<file path="src/rtl/bcd_display_scanner.sv">
// ---------------------------------------------------------------------------
// bcd_display_scanner
// Drives a 3-digit multiplexed 7-segment display from BCD digits.
// - The load strobe captures the digits into a pending register.
// - The pending value moves to the displayed register only at a frame boundary,
//   so a frame never shows a mix of old and new digits.
// - Each digit slot starts with an anti-ghost blanking window.
// - Leading zeros can be suppressed.
//
// Ports
//   clk, rst_n    : clock (rising edge) and asynchronous active-low reset
//   load          : one-cycle strobe that captures ones/tens/hundreds
//   ones, tens    : BCD digits (4 bits each)
//   hundreds      : BCD hundreds digit (2 bits), zero-extended internally
//   blank_lz      : live leading-zero suppression enable
//   seg           : segments {g,f,e,d,c,b,a}; registered; polarity set by ACTIVE_LOW
//   an            : digit enables {hundreds,tens,ones}; registered; polarity set by ACTIVE_LOW
//   frame_tick    : one-cycle pulse in the cycle after the frame boundary
//   upd_pending   : a captured value is waiting for the next frame boundary
// ---------------------------------------------------------------------------
module bcd_display_scanner #(
  parameter int unsigned SCAN_DIV   = 50000,
  parameter int unsigned BLANK_CYC  = 16,
  parameter bit          ACTIVE_LOW = 1'b1
) (
  input  logic       clk,
  input  logic       rst_n,
  input  logic       load,
  input  logic [3:0] ones,
  input  logic [3:0] tens,
  input  logic [1:0] hundreds,
  input  logic       blank_lz,
  output logic [6:0] seg,
  output logic [2:0] an,
  output logic       frame_tick,
  output logic       upd_pending
);

  localparam int unsigned       PRE_W    = (SCAN_DIV > 2) ? $clog2(SCAN_DIV) : 1;
  localparam logic [PRE_W-1:0]  PRE_LAST = PRE_W'(SCAN_DIV - 1);
  // Inactive (all-off) pin levels; XOR with these applies the output polarity.
  localparam logic [6:0]        SEG_OFF  = ACTIVE_LOW ? 7'h7F : 7'h00;
  localparam logic [2:0]        AN_OFF   = ACTIVE_LOW ? 3'b111 : 3'b000;

  typedef enum logic [1:0] {
    SLOT0 = 2'd0,
    SLOT1 = 2'd1,
    SLOT2 = 2'd2
  } slot_e;

  typedef struct packed {
    logic [3:0] hundreds;
    logic [3:0] tens;
    logic [3:0] ones;
  } digits_t;

  // State
  logic [PRE_W-1:0] prescaler_q, prescaler_d;
  slot_e            slot_q, slot_d;
  digits_t          pend_q, pend_d;
  digits_t          disp_q, disp_d;
  logic             pend_valid_q, pend_valid_d;
  logic [6:0]       seg_q, seg_d;
  logic [2:0]       an_q, an_d;
  logic             frame_tick_q, frame_tick_d;

  // Combinational helpers
  logic             last_cyc_c;
  logic             boundary_c;
  logic             blank_phase_c;
  logic [3:0]       cur_digit_c;
  logic             suppress_c;
  logic [2:0]       an_onehot_c;
  logic [6:0]       seg_raw_c;
  logic [2:0]       an_raw_c;

  // Active-high 7-segment decode; anything outside 0..9 shows a dash.
  function automatic logic [6:0] decode_seg(input logic [3:0] d);
    logic [6:0] s;
    case (d)
      4'd0:    s = 7'h3F;
      4'd1:    s = 7'h06;
      4'd2:    s = 7'h5B;
      4'd3:    s = 7'h4F;
      4'd4:    s = 7'h66;
      4'd5:    s = 7'h6D;
      4'd6:    s = 7'h7D;
      4'd7:    s = 7'h07;
      4'd8:    s = 7'h7F;
      4'd9:    s = 7'h6F;
      default: s = 7'h40;
    endcase
    return s;
  endfunction

  assign last_cyc_c    = (prescaler_q == PRE_LAST);
  assign boundary_c    = last_cyc_c && (slot_q == SLOT2);
  assign blank_phase_c = (32'(prescaler_q) < BLANK_CYC);

  // Prescaler and slot sequencing (SLOT0 -> SLOT1 -> SLOT2 -> SLOT0).
  always_comb begin : counter_next
    prescaler_d = prescaler_q + PRE_W'(1);
    slot_d      = slot_q;
    if (last_cyc_c) begin
      prescaler_d = '0;
      case (slot_q)
        SLOT0:   slot_d = SLOT1;
        SLOT1:   slot_d = SLOT2;
        default: slot_d = SLOT0;
      endcase
    end
  end

  // Pending capture and commit; the commit uses the old pending value, so a
  // load on the boundary cycle becomes the next pending value.
  always_comb begin : pending_next
    pend_d       = pend_q;
    pend_valid_d = pend_valid_q;
    disp_d       = disp_q;
    if (boundary_c && pend_valid_q) begin
      disp_d       = pend_q;
      pend_valid_d = 1'b0;
    end
    if (load) begin
      pend_d.ones     = ones;
      pend_d.tens     = tens;
      pend_d.hundreds = {2'b00, hundreds};
      pend_valid_d    = 1'b1;
    end
  end

  // Digit selection, leading-zero suppression, blanking and polarity.
  always_comb begin : output_next
    cur_digit_c = disp_q.ones;
    an_onehot_c = 3'b001;
    suppress_c  = 1'b0;
    case (slot_q)
      SLOT1: begin
        cur_digit_c = disp_q.tens;
        an_onehot_c = 3'b010;
        suppress_c  = blank_lz && (disp_q.hundreds == 4'd0) && (disp_q.tens == 4'd0);
      end
      SLOT2: begin
        cur_digit_c = disp_q.hundreds;
        an_onehot_c = 3'b100;
        suppress_c  = blank_lz && (disp_q.hundreds == 4'd0);
      end
      default: begin
        cur_digit_c = disp_q.ones;
        an_onehot_c = 3'b001;
        suppress_c  = 1'b0;
      end
    endcase

    if (blank_phase_c) begin
      seg_raw_c = 7'h00;
      an_raw_c  = 3'b000;
    end else begin
      // Suppressed digits keep their anode driven, only the segments go dark.
      seg_raw_c = suppress_c ? 7'h00 : decode_seg(cur_digit_c);
      an_raw_c  = an_onehot_c;
    end

    seg_d        = seg_raw_c ^ SEG_OFF;
    an_d         = an_raw_c ^ AN_OFF;
    frame_tick_d = boundary_c;
  end

  // State and output registers.
  always_ff @(posedge clk or negedge rst_n) begin
    if (!rst_n) begin
      prescaler_q  <= '0;
      slot_q       <= SLOT0;
      pend_q       <= '0;
      disp_q       <= '0;
      pend_valid_q <= 1'b0;
      seg_q        <= SEG_OFF;
      an_q         <= AN_OFF;
      frame_tick_q <= 1'b0;
    end else begin
      prescaler_q  <= prescaler_d;
      slot_q       <= slot_d;
      pend_q       <= pend_d;
      disp_q       <= disp_d;
      pend_valid_q <= pend_valid_d;
      seg_q        <= seg_d;
      an_q         <= an_d;
      frame_tick_q <= frame_tick_d;
    end
  end

  assign seg         = seg_q;
  assign an          = an_q;
  assign frame_tick  = frame_tick_q;
  assign upd_pending = pend_valid_q;

endmodule
</file>
<file path="config.mk">
export PLATFORM = asap7
export DESIGN_NAME = bcd_display_scanner
export DESIGN_NICKNAME = d
export VERILOG_FILES = /design/src/rtl/bcd_display_scanner.sv
export SDC_FILE = /design/constraint.sdc
export NUM_CORES = 1
export LEC_CHECK = 0
export BUFFER_PORTS_ARGS = -buffer_cell BUFx3_ASAP7_75t_R
export CORE_UTILIZATION = 57
export CORNER = BC
export CTS_BUF_LIST = BUFx16f_ASAP7_75t_R
export CTS_CLUSTER_DIAMETER = 30
export CTS_CLUSTER_SIZE = 30
export DETAILED_ROUTE_END_ITERATION = 8
export GPL_TIMING_DRIVEN = 0
export HOLD_SLACK_MARGIN = 8.0
export PLACE_DENSITY_LB_ADDON = 0.1
export SYNTH_ARGS = -nofsm -noshare
export SYNTH_HDL_FRONTEND = slang
export SYNTH_SLANG_ARGS = --single-unit
</file>
<file path="constraint.sdc">
# times in ps, capacitances in fF
create_clock -name clk -period 315 [get_ports clk]
set_clock_uncertainty 15 [all_clocks]
set_input_delay 63 -clock clk [delete_from_list [all_inputs] [get_ports clk]]
set_output_delay 63 -clock clk [all_outputs]
set_load 3 [all_outputs]
</file>
== Word-level counts from Yosys, hierarchy flattened ==
Memory sizes are Yosys's and may differ from the RTL's.
Index checks and enable logic that the tools add are counted.

* Register bits after elaboration: 50
* Memory bits (read-only): 112
* Input bits: 14
* Output and inout port bits: 12
* Memories: 1

{| class="wikitable"
|+ Memories
! name !! words !! bits a word !! read ports !! clocked after Yosys merged registers in !! write ports !! RTL line !! RTL
|-
| (name not given) || 16 || 7 || 1 || 0 || 0 || 80 || <nowiki>case (d)</nowiki>
|}

* $add $sub $neg: 1
* $lt $le $gt $ge: 1
* Equality and inequality tests: 3
* Multiplexer cells: 10
* Bitwise logic cells: 2
* Reduce and logical (&&, ||, !) cells: 8

{| class="wikitable"
|+ Operators with widths
! kind !! count
|-
| adder 16 x 1 -> 16 bit (second input constant) || 1
|-
| equality test 16 bit (second input constant) || 1
|-
| < comparator 16 x 5 -> 1 bit (second input constant) || 1
|-
| two-way mux 16 bit || 1
|-
| two-way mux 7 bit || 2
|-
| logical NOT 4 bit || 2
|-
| one-hot mux 4 bit (2 select lines) || 1
|-
| NOT 7 bit || 1
|-
| one-hot mux 3 bit (2 select lines) || 1
|-
| logical AND 1 bit || 4
|-
| one-hot mux 2 bit (2 select lines) || 1
|-
| two-way mux 3 bit || 1
|-
| NOT 3 bit || 1
|-
| equality test 2 x 1 -> 1 bit (second input constant) || 1
|-
| equality test 2 bit (second input constant) || 1
|-
| logical NOT 2 bit || 1
|-
| two-way mux 1 bit || 2
|-
| one-hot mux 1 bit (2 select lines) || 1
|-
| nonzero test 2 bit || 1
|}

== Logic depth before layout (Yosys ltp) ==
Gate-level depths: netlist of run 1.

* Word-level depth: 7
* Depth in mapped cells: 8

== Least setup slack after synthesis of run 1 ==
No wires, ideal clock.

* Path type: register -> register
* Start point: reg prescaler_q[0]
* End point: reg prescaler_q[15]
* Library setup time: 14.5 ps
* Arrival: 217.3 ps
* Data required time: 285.5 ps
* Path slack: 68.1 ps
* Stages on the path, launching flop included: 7
* Path buffers: 0
* Period minus slack after synthesis: 246.9 ps
* Path through: DFFASRHQNx1 -> OR4x1 -> OR3x1 -> OR3x2 -> OR3x1 -> XOR2x2 -> AND2x4

* Longest elaborated chain between the ends: 2
* Elaborated cells between the ends (all ways): 3

{| class="wikitable"
|+ RTL lines
! element !! RTL line !! RTL
|-
| from (decl) || 58 || <nowiki>logic [PRE_W-1:0] prescaler_q, prescaler_d;</nowiki>
|-
| from (signal assigned) || 181 || <nowiki>prescaler_q <= prescaler_d;</nowiki>
|-
| adder 16 x 1 -> 16 bit or equality test 16 bit (tied branches) || 102, 96 ||
|-
| two-way mux 16 bit (*) || 104 || <nowiki>if (last_cyc_c) begin</nowiki>
|-
| named net prescaler_d[15] || 58 ||
|}

The timed path passes the listed nets; every way through them passes the cells marked *.
A chain may end at the register's enable or synchronous reset.

== Worst setup path after layout of run 1 ==
Ends and elaborated chain as after synthesis.

==> results of run 1 <==
==> stage by stage <==
stage / worst slack [ps] / area, sq um / power [W]
6_report: 53.7 / 42.0 / 0.000416
5_1_grt: 49.7 / 42.0 / 0.000426
4_1_cts: 56.9 / 42.0 / 0.000418
3_5_place_dp: 59.3 / 40.3 / 0.000188
3_3_place_gp: 60.2 / 40.3 / 0.000188
2_1_floorplan: 68.1 / 36.5 / 0.000178
==> sequential cells by signal, indices dropped and copies added (netlist names) <==
register     cells
an               3
disp_q          10
frame_tick       1
pend_q          10
prescaler_q     16
seg              7
slot_q           2
upd_pending      1
==> Yosys cell counts (all sizes together) <==
cell        n  share of area
TIEHI       1         0.0013
AND4        5          0.015
OA211       3          0.010
AO21       19          0.048
INV        20          0.025
AND3        8          0.020
AOI21      10          0.034
XNOR2       1         0.0051
DFFASRHQN  50           0.55
OR3        13          0.034
NOR2       14          0.036
OAI21       5          0.017
OAI22       1         0.0042
OR2         9          0.023
XOR2        8          0.037
NAND3       1         0.0047
AND2       18          0.048
OR5         1         0.0034
OA22        3          0.013
AO22        1         0.0038
OR4         5          0.015
OA21        3         0.0089
BUF         8          0.024
NAND2       7          0.018
==> layout make-up <==
| type | count | area share |
|---|---|---|
| inverter | 20 | 0.0208 |
| tie | 50 | 0.0521 |
| clock buffer | 5 | 0.0382 |
| tap | 56 | 0.0389 |
| multi-input combinational | 135 | 0.325 |
| clock inverter | 2 | 0.00208 |
| buffer | 8 | 0.0198 |
| sequential | 50 | 0.451 |
| timing repair buffer | 25 | 0.0521 |
==> worst max-delay path by stage <==
stage | startpoint | slack (ps) | to
5_1_grt | prescaler_q[0]$_DFF_PN0_ | 50 | prescaler_q[15]$_DFF_PN0_
3_3_place_gp | prescaler_q[0]$_DFF_PN0_ | 60 | prescaler_q[15]$_DFF_PN0_
3_5_place_dp | prescaler_q[0]$_DFF_PN0_ | 59 | prescaler_q[15]$_DFF_PN0_
6_report | prescaler_q[0]$_DFF_PN0_ | 54 | prescaler_q[15]$_DFF_PN0_
2_1_floorplan | prescaler_q[0]$_DFF_PN0_ | 68 | prescaler_q[15]$_DFF_PN0_
4_1_cts | prescaler_q[0]$_DFF_PN0_ | 57 | prescaler_q[15]$_DFF_PN0_
==> power by group through the flow <==
stage	sequential (W)	combinational (W)	clock (W)
2_1_floorplan	0.000164	0.0000133	0
3_3_place_gp	0.000165	0.0000235	0
3_5_place_dp	0.000165	0.0000237	0
4_1_cts	0.000162	0.0000238	0.000232
5_1_grt	0.000162	0.0000256	0.000238
6_report	0.000162	0.0000239	0.000230
==> placed cells by master, fill, tap and decap left out, types with 3 or more instances in the layout <==
| master | n |
|---|---|
| BUFx16f | 5 |
| TIEHIx1 | 50 |
| BUFx2 | 3 |
| BUFx6f | 3 |
| OR2x2 | 9 |
| AND4x1 | 5 |
| OR4x1 | 5 |
| BUFx3 | 27 |
| DFFASRHQNx1 | 50 |
| AO21x1 | 19 |
| INVx1 | 22 |
| OA211x2 | 3 |
| OA22x2 | 3 |
| NOR2x1 | 14 |
| AOI21x1 | 10 |
| OA21x2 | 3 |
| XOR2x2 | 8 |
| AND2x2 | 17 |
| AND3x1 | 8 |
| OAI21x1 | 5 |
| NAND2x1 | 7 |
| OR3x1 | 12 |
==> cell families after synthesis <==
kind of cell	Yosys count	share of synthesized area
buf+inv	28	0.0497
compound gates	45	0.139
other cells	1	0.00127
xor+xnor	9	0.0424
flops	50	0.552
simple gates	81	0.216
==> routing by layer <==
layer / track usage / wire length [um] / part of all wire / vias to the layer above
M1: - / - / - / 819
M2: 0.156 / 197 / 0.40 / 1161
M3: 0.133 / 245 / 0.50 / 105
M4: 0.0253 / 37 / 0.075 / 19
M5: 0.0215 / 13 / 0.026 / 0
M6: 0 / 0 / 0 / 0
M7: 0 / 0 / 0 / -
==> worst register-to-register path, stage delays in order (launching register included) <==
cell         delay (ps)
DFFASRHQNx1          53
OR4x1                43
OR3x1                34
OR3x2                35
OR3x1                27
XOR2x2               27
AND2x4               13
==> flow_summary.toml, run 1 <==
[finish]
seq_area_sq_um = 19.0
instances_no_fill = 351
n_antenna_cell = 0
nets = 309
nFillCells = 309
drive_gt1_frac = 0.281
multi_input_area_sq_um = 13.6
final_core_utilization = 0.720
synthToLayoutAreaGrowth_pct = 22.3

[die]
rows = 28
die_h_um = 9.76
ioPinCount = 26
die_x_um = 9.76
start_util = 0.588
core_region_area_sq_um = 58.4
dieArea_sq_um = 95.3

[logic_synthesis]
synth-seq-cells = 50
synth_cells = 214
ys_warn_count = 1
synth-seq-area-share = 0.552
syn_avg_cell_area_sq_um = 0.161
netlist_area_sq_um = 34.4
synth.distinct_cells = 28

[clock_network]
cts.clk_slew.worst_paths_ps = 10
clk_path_buf_depth = 2
cts_setup_buffers = 0
clk_latency_ps = 33
cts_made_buffers = 5
htreeDepth = 2
cts-root-buf = "BUFx16f"
numClockSinks = 50
postCtsResizedCells = 0
cts_tree = "done"
cts_hold_buf = 0

[critical_path]
cp_slowest_cell = "DFFASRHQNx1"
worst-r2r-cell-count = 6
cp-start-kind = "register"
crit_path_cell_trace = "OR4x1 -> OR3x1 -> OR3x2 -> OR3x1 -> XOR2x2 -> AND2x4"
crit_type = "reg2reg"
crit_top_cell = "OR3x1"
crit_buf_inv = 0
cp.depth = 6
cp.required_ps = 318
rrSetupSlack_ps = 54
critPathTopFamily = "simple AND/OR/NAND/NOR gates"
crit_fanout = 6
r2r_end = "prescaler_q[15]$_DFF_PN0_"
critPathMaxStageDelay_ps = 53
timing.rr.start = "prescaler_q[0]$_DFF_PN0_"
worstPathArrival_ps = 264
endpoint_kind = "register"

[timing]
finalSetupViolCount = 0
period_minus_slack_ps = 261
grt_setup_unrepaired = "no"
maxSlewViolCount = 0
slew_headroom = 0.627
hold_viol = 0
fin_crit_sh = 0.830
fmax_ghz = 3.83
whs_ps = 25.7
fin_setup_tns_ps = 0
worst_slew_pin_slew_ps = 119

[route]
drc_errors = 0
ant_nets = 0
via_count = 2104
drtIter0Drc = 31
drt_pre_antenna_iters = 4
routed_wl_um = 494
vias_per_cell = 5.99
wire_per_inst_um = 1.41

[power]
power.internal_w = 0.000312
switching_share = 0.250
peakVddDrop_mv = 4.31
power_frac_comb = 0.057
switching_power_w = 0.000104
clkPwrFrac = 0.554
power.leakage_nw = 22.1
p_seq_frac = 0.389
p_per_area_mw_per_mm2 = 9900

[global_routing]
grt_pass1_vias = 1924
grt_pass1_wl_um = 849
grt_max_degree = 51
grt-ovfl-total = 0
track_usage = 0.0681

[worst_hold_path]
min_to = "upd_pending$_DFFE_PN0P_"
hold_depth = 1
hold_path.startpoint = "upd_pending$_DFFE_PN0P_"
hp-class = "reg2reg"

[placed_design]
place_hpwl_um = 363
dpl.cell_count = 344
io_buffer_count = 25
place_congestion = 0.539

[job]
max_cap_viol_count = 0

[run_status]
status = "finished, final reports clean"
(Power assumes the default switching activity.)
==> inputs of run 2 (changes only) <==
clock period = 265 ps   (was 315 ps; I/O delays follow)
==> flow_summary.toml, run 2 (synthesis gave the netlist of run 1 again) <==
[clock_network]
clk_latency_ps = 33
cts.clk_slew.worst_paths_ps = 10
htreeDepth = 2
cts_made_buffers = 5
cts-root-buf = "BUFx16f"
numClockSinks = 50
postCtsResizedCells = 0
cts_tree = "done"
clk_path_buf_depth = 2

[timing]
hold_viol = 0
grt_setup_unrepaired = "no"
fin_setup_tns_ps = 0
fmax_ghz = 3.85
worst_slew_pin_slew_ps = 120
maxSlewViolCount = 0
fin_ws_ps = 5.37
period_minus_slack_ps = 260
finalSetupViolCount = 0
slew_headroom = 0.626
fin_crit_sh = 0.980

[route]
ant_nets = 0
drtIter0Drc = 41
wirelength_m2_um = 195
routed_wl_um = 493
wire_per_inst_um = 1.40
vias_per_cell = 5.99
via_count = 2108
drt_pre_antenna_iters = 4
wl_m3_um = 246
drc_errors = 0
m4_length_um = 35

[critical_path]
endpoint_kind = "register"
crit_fanout = 6
rrSetupSlack_ps = 5
cp-start-kind = "register"
worstPathArrival_ps = 262
cp_slowest_cell = "DFFASRHQNx1"
crit_top_cell = "OR3x1"
crit_type = "reg2reg"
cp.required_ps = 268
crit_path_cell_trace = "OR4x1 -> OR3x1 -> OR3x2 -> OR3x1 -> XOR2x2 -> AND2x4"
critPathMaxStageDelay_ps = 52

[die]
ioPinCount = 26
die_h_um = 9.76
rows = 28
dieArea_sq_um = 95.3
start_util = 0.588
core_region_area_sq_um = 58.4
die_x_um = 9.76

[global_routing]
grtUsagem4 = 0.0253
grt_pass1_wl_um = 849
busiest_layer = "M2"
grtUsagem2 = 0.156
grt-ovfl-total = 0
grt_pass1_vias = 1924
grt_max_degree = 51
grt_use_m3 = 0.133
track_usage = 0.0681

[finish]
drive_gt1_frac = 0.284
seq_area_sq_um = 19.0
synthToLayoutAreaGrowth_pct = 22.5
final_cell_mix = "DFFASRHQNx1, TIEHIx1, BUFx3"
multi_input_area_sq_um = 13.6
nets = 310
largest_reg_flops = 16
instances_no_fill = 352
final_area_sq_um = 42.1
top_regs = "prescaler_q: 16 flops, disp_q: 10 flops, pend_q: 10 flops"
n_antenna_cell = 0
nFillCells = 308
regMostFlops = "prescaler_q"

[power]
peakVddDrop_mv = 5.12
finalPower_w = 0.000494
power.leakage_nw = 22.2
p_per_area_mw_per_mm2 = 11700

[placed_design]
pre_cts_slack_ps = 9.26
place_congestion = 0.539
io_buffer_count = 25
dpl.cell_count = 344
place_hpwl_um = 363
post_dp_cell_area_sq_um = 40.3

[run_status]
status = "finished, final reports clean"

[worst_hold_path]
hp-class = "in2reg"

[job]
max_cap_viol_count = 0
run 2: changes by cell type in the layout (fill, tap and decap cells not counted):
cell and delta:
BUFx3 +1
run 2: timing repair:
item                       CTS  global route
hold endpoints to repair     0             0
setup endpoints to repair    0             1
hold buffers                 0             0
setup buffers                0             1
run 2: metal layers:
| metal | share of wire | vias to the layer above |
|---|---|---|
| M1 | - | 821 |
| M2 | 0.40 | 1170 |
| M3 | 0.50 | 98 |
| M4 | 0.071 | 19 |
| M5 | 0.028 | 0 |
| M6 | 0 | 0 |
| M7 | 0 | - |
run 2: through the flow:
| stage | hold WS (ps) | utilization |
|---|---|---|
| 3_3_place_gp | 25.1 | 0.691 |
| 3_5_place_dp | 25.3 | 0.691 |
| 5_1_grt | 16.4 | 0.721 |
| 2_1_floorplan | 12.2 | - |
| 6_report | 16.3 | 0.721 |
| 4_1_cts | 17.1 | 0.720 |
run 2: worst paths after layout:
| check | endpoint | from | cells after the start |
|---|---|---|---|
| setup / recovery | prescaler_q[15]$_DFF_PN0_ | prescaler_q[1]$_DFF_PN0_ | 6 |
| hold / removal | pend_q[1]$_DFFE_PN0P_ | ones[1] | 2 |
| setup reg to reg | prescaler_q[15]$_DFF_PN0_ | prescaler_q[1]$_DFF_PN0_ | 6 |
| max in group asynchronous | seg[3]$_DFF_PN1_ | rst_n | 1 |
| min in group asynchronous | prescaler_q[12]$_DFF_PN0_ | rst_n | 1 |
| hold reg to reg | disp_q[8]$_DFFE_PN0P_ | pend_q[8]$_DFFE_PN0P_ | 1 |
run 2: area by class of cell:
cell class,count,share of cell area
clock inverter,2,0.00208
buffer,8,0.0197
inverter,20,0.0208
tap,56,0.0388
tie,50,0.0520
timing repair buffer,26,0.0540
multi-input combinational,135,0.324
clock buffer,5,0.0381
sequential,50,0.450
run 2: where the power goes:
part           switching, W  internal (W)
Clock              0.000100      0.000173
Combinational     0.0000181     0.0000103
Sequential       0.00000504      0.000187
run 2: critical path, delay by kind of cell (launching register included):
kind          cells  cell delay (ps)
simple gates      5              149
xor+xnor          1               26
flops             1               52
==> inputs of run 3 (changes only) <==
--- a/config.mk
+++ b/config.mk
@@ -14,3 +14,3 @@
 export DETAILED_ROUTE_END_ITERATION = 8
-export GPL_TIMING_DRIVEN = 0
+export GPL_TIMING_DRIVEN = 1
 export HOLD_SLACK_MARGIN = 8.0
==> constraint.sdc (replaced) <==
# times in ps, capacitances in fF
create_clock -name clk -period 265 [get_ports clk]
set_clock_uncertainty 15 [all_clocks]
set_input_delay 13.25 -clock clk [delete_from_list [all_inputs] [get_ports clk]]
set_output_delay 13.25 -clock clk [all_outputs]
set_load 3 [all_outputs]
==> flow_summary.toml, run 3 (synthesis gave the netlist of run 1 again) <==
[finish]
top_regs = "prescaler_q: 16 flops, disp_q: 10 flops, pend_q: 10 flops"
drive_gt1_frac = 0.361
nets = 343
synthToLayoutAreaGrowth_pct = 29.2
final_cell_mix = "DFFASRHQNx1, TIEHIx1, BUFx2"
n_antenna_cell = 0
nFillCells = 294
largest_reg_flops = 16
regMostFlops = "prescaler_q"

[critical_path]
crit_fanout = 5
cp-start-kind = "register"
crit_type = "reg2reg"
critPathMaxStageDelay_ps = 52
cp_slowest_cell = "DFFASRHQNx1"
r2r_end = "prescaler_q[15]$_DFF_PN0_"
timing.rr.start = "prescaler_q[5]$_DFF_PN0_"
worst-r2r-cell-count = 6
crit_top_cell = "OR3x1"
rrSetupSlack_ps = 20
endpoint_kind = "register"
cp.required_ps = 268
worstPathArrival_ps = 248
worstSetupStartpoint = "prescaler_q[5]$_DFF_PN0_"
crit_path_cell_trace = "OR4x1 -> OR3x1 -> OR3x2 -> OR3x1 -> XOR2x2 -> AND2x4"

[route]
wl_m3_um = 269
routed_wl_um = 548
drc_errors = 0
ant_nets = 0
wirelength_m2_um = 212
m4_length_um = 49
drtIter0Drc = 34
via_count = 2294
vias_per_cell = 5.94
highest_layer = "M5"
wire_per_inst_um = 1.42
drt_pre_antenna_iters = 3

[clock_network]
clk_latency_ps = 32
htreeDepth = 2
cts-root-buf = "BUFx16f"
numClockSinks = 50
clk_path_buf_depth = 2
postCtsResizedCells = 0
cts.clk_slew.worst_paths_ps = 10
cts_tree = "done"
cts_made_buffers = 5

[placed_design]
io_buffer_count = 25
place_hpwl_um = 352
place_congestion = 0.566

[die]
ioPinCount = 26
start_util = 0.588
die_h_um = 9.76
core_region_area_sq_um = 58.4
die_x_um = 9.76
dieArea_sq_um = 95.3
rows = 28

[timing]
period_minus_slack_ps = 245
fin_crit_sh = 0.926
maxSlewViolCount = 0
worst_slew_pin_slew_ps = 141
slew_headroom = 0.558
hold_viol = 0
finalSetupViolCount = 0
grt_setup_unrepaired = "no"
fin_setup_tns_ps = 0
fmax_ghz = 4.08

[run_status]
status = "finished, final reports clean"

[worst_hold_path]
hold_depth = 4
min_to = "seg[1]$_DFF_PN1_"
hold_path.startpoint = "blank_lz"
hp-class = "in2reg"

[power]
peakVddDrop_mv = 6.01
power.leakage_nw = 23.0
p_per_area_mw_per_mm2 = 11600
finalPower_w = 0.000516

[global_routing]
grt_pass1_vias = 2090
grt_pass1_wl_um = 941
track_usage = 0.0735
grt-ovfl-total = 0
grt_max_degree = 41

[job]
max_cap_viol_count = 0
==> run 3: changes by cell type in the layout (fill, tap and decap cells not counted) <==
cell / delta
BUFx3: +2
INVx2: +2
BUFx2: +34
BUFx6f: -3
INVx1: -1
==> run 3: metal layers <==
layer	track usage	up-vias
M7	0	-
M6	0	0
M5	0.0229	0
M4	0.0240	16
M3	0.142	122
M2	0.173	1267
M1	-	889
==> run 3: where the power goes <==
group          leakage, nW  switching [W]  total (W)  internal (W)
Sequential            5.36     0.00000515   0.000192      0.000187
Combinational         15.9      0.0000224  0.0000431     0.0000207
Clock                 1.71       0.000106   0.000281      0.000175
==> run 3: how the worst max path moves through the flow <==
| stage | end | slack [ps] |
|---|---|---|
| global placement | prescaler_q[15]$_DFF_PN0_ | 27 |
| CTS | prescaler_q[15]$_DFF_PN0_ | 21 |
| floorplan | prescaler_q[15]$_DFF_PN0_ | 18 |
| finish | prescaler_q[15]$_DFF_PN0_ | 20 |
| detailed placement | prescaler_q[15]$_DFF_PN0_ | 24 |
| global route | prescaler_q[15]$_DFF_PN0_ | 14 |
==> run 3: layout make-up <==
class	count	area [sq um]	area share
tie cells	50	2.19	0.0493
repair buffers	67	5.32	0.120
well taps	56	1.63	0.0368
flip-flops and latches	50	19.0	0.427
multi-input cells	135	13.6	0.307
clock buffers	5	1.60	0.0361
inverters	20	0.875	0.0197
clock inverters	3	0.160	0.00361
==> run 3: worst max-delay path: cells and delay by family, from the launching register on <==
kind          cells  cell delay, ps
simple gates      5             135
flops             1              52
xor+xnor          1              27
==> run 3: what timing repair did <==
action                    4_1_cts  5_1_grt
setup buffers                   0        0
hold buffers                   37        0
hold endpoints to repair       61        0
==> run 3: stage by stage <==
step           hold slack, ps  utilization  cell area (sq um)  std cells  setup slack (ps)
3_5_place_dp             11.4        0.684               39.9        341              23.7
3_3_place_gp             11.2        0.684               39.9        341              26.9
2_1_floorplan           -27.5            -               36.5        263              18.1
6_report                 12.5        0.760               44.4        386              19.6
5_1_grt                  12.0        0.760               44.4        386              14.4
4_1_cts                  12.7        0.760               44.4        386              21.3
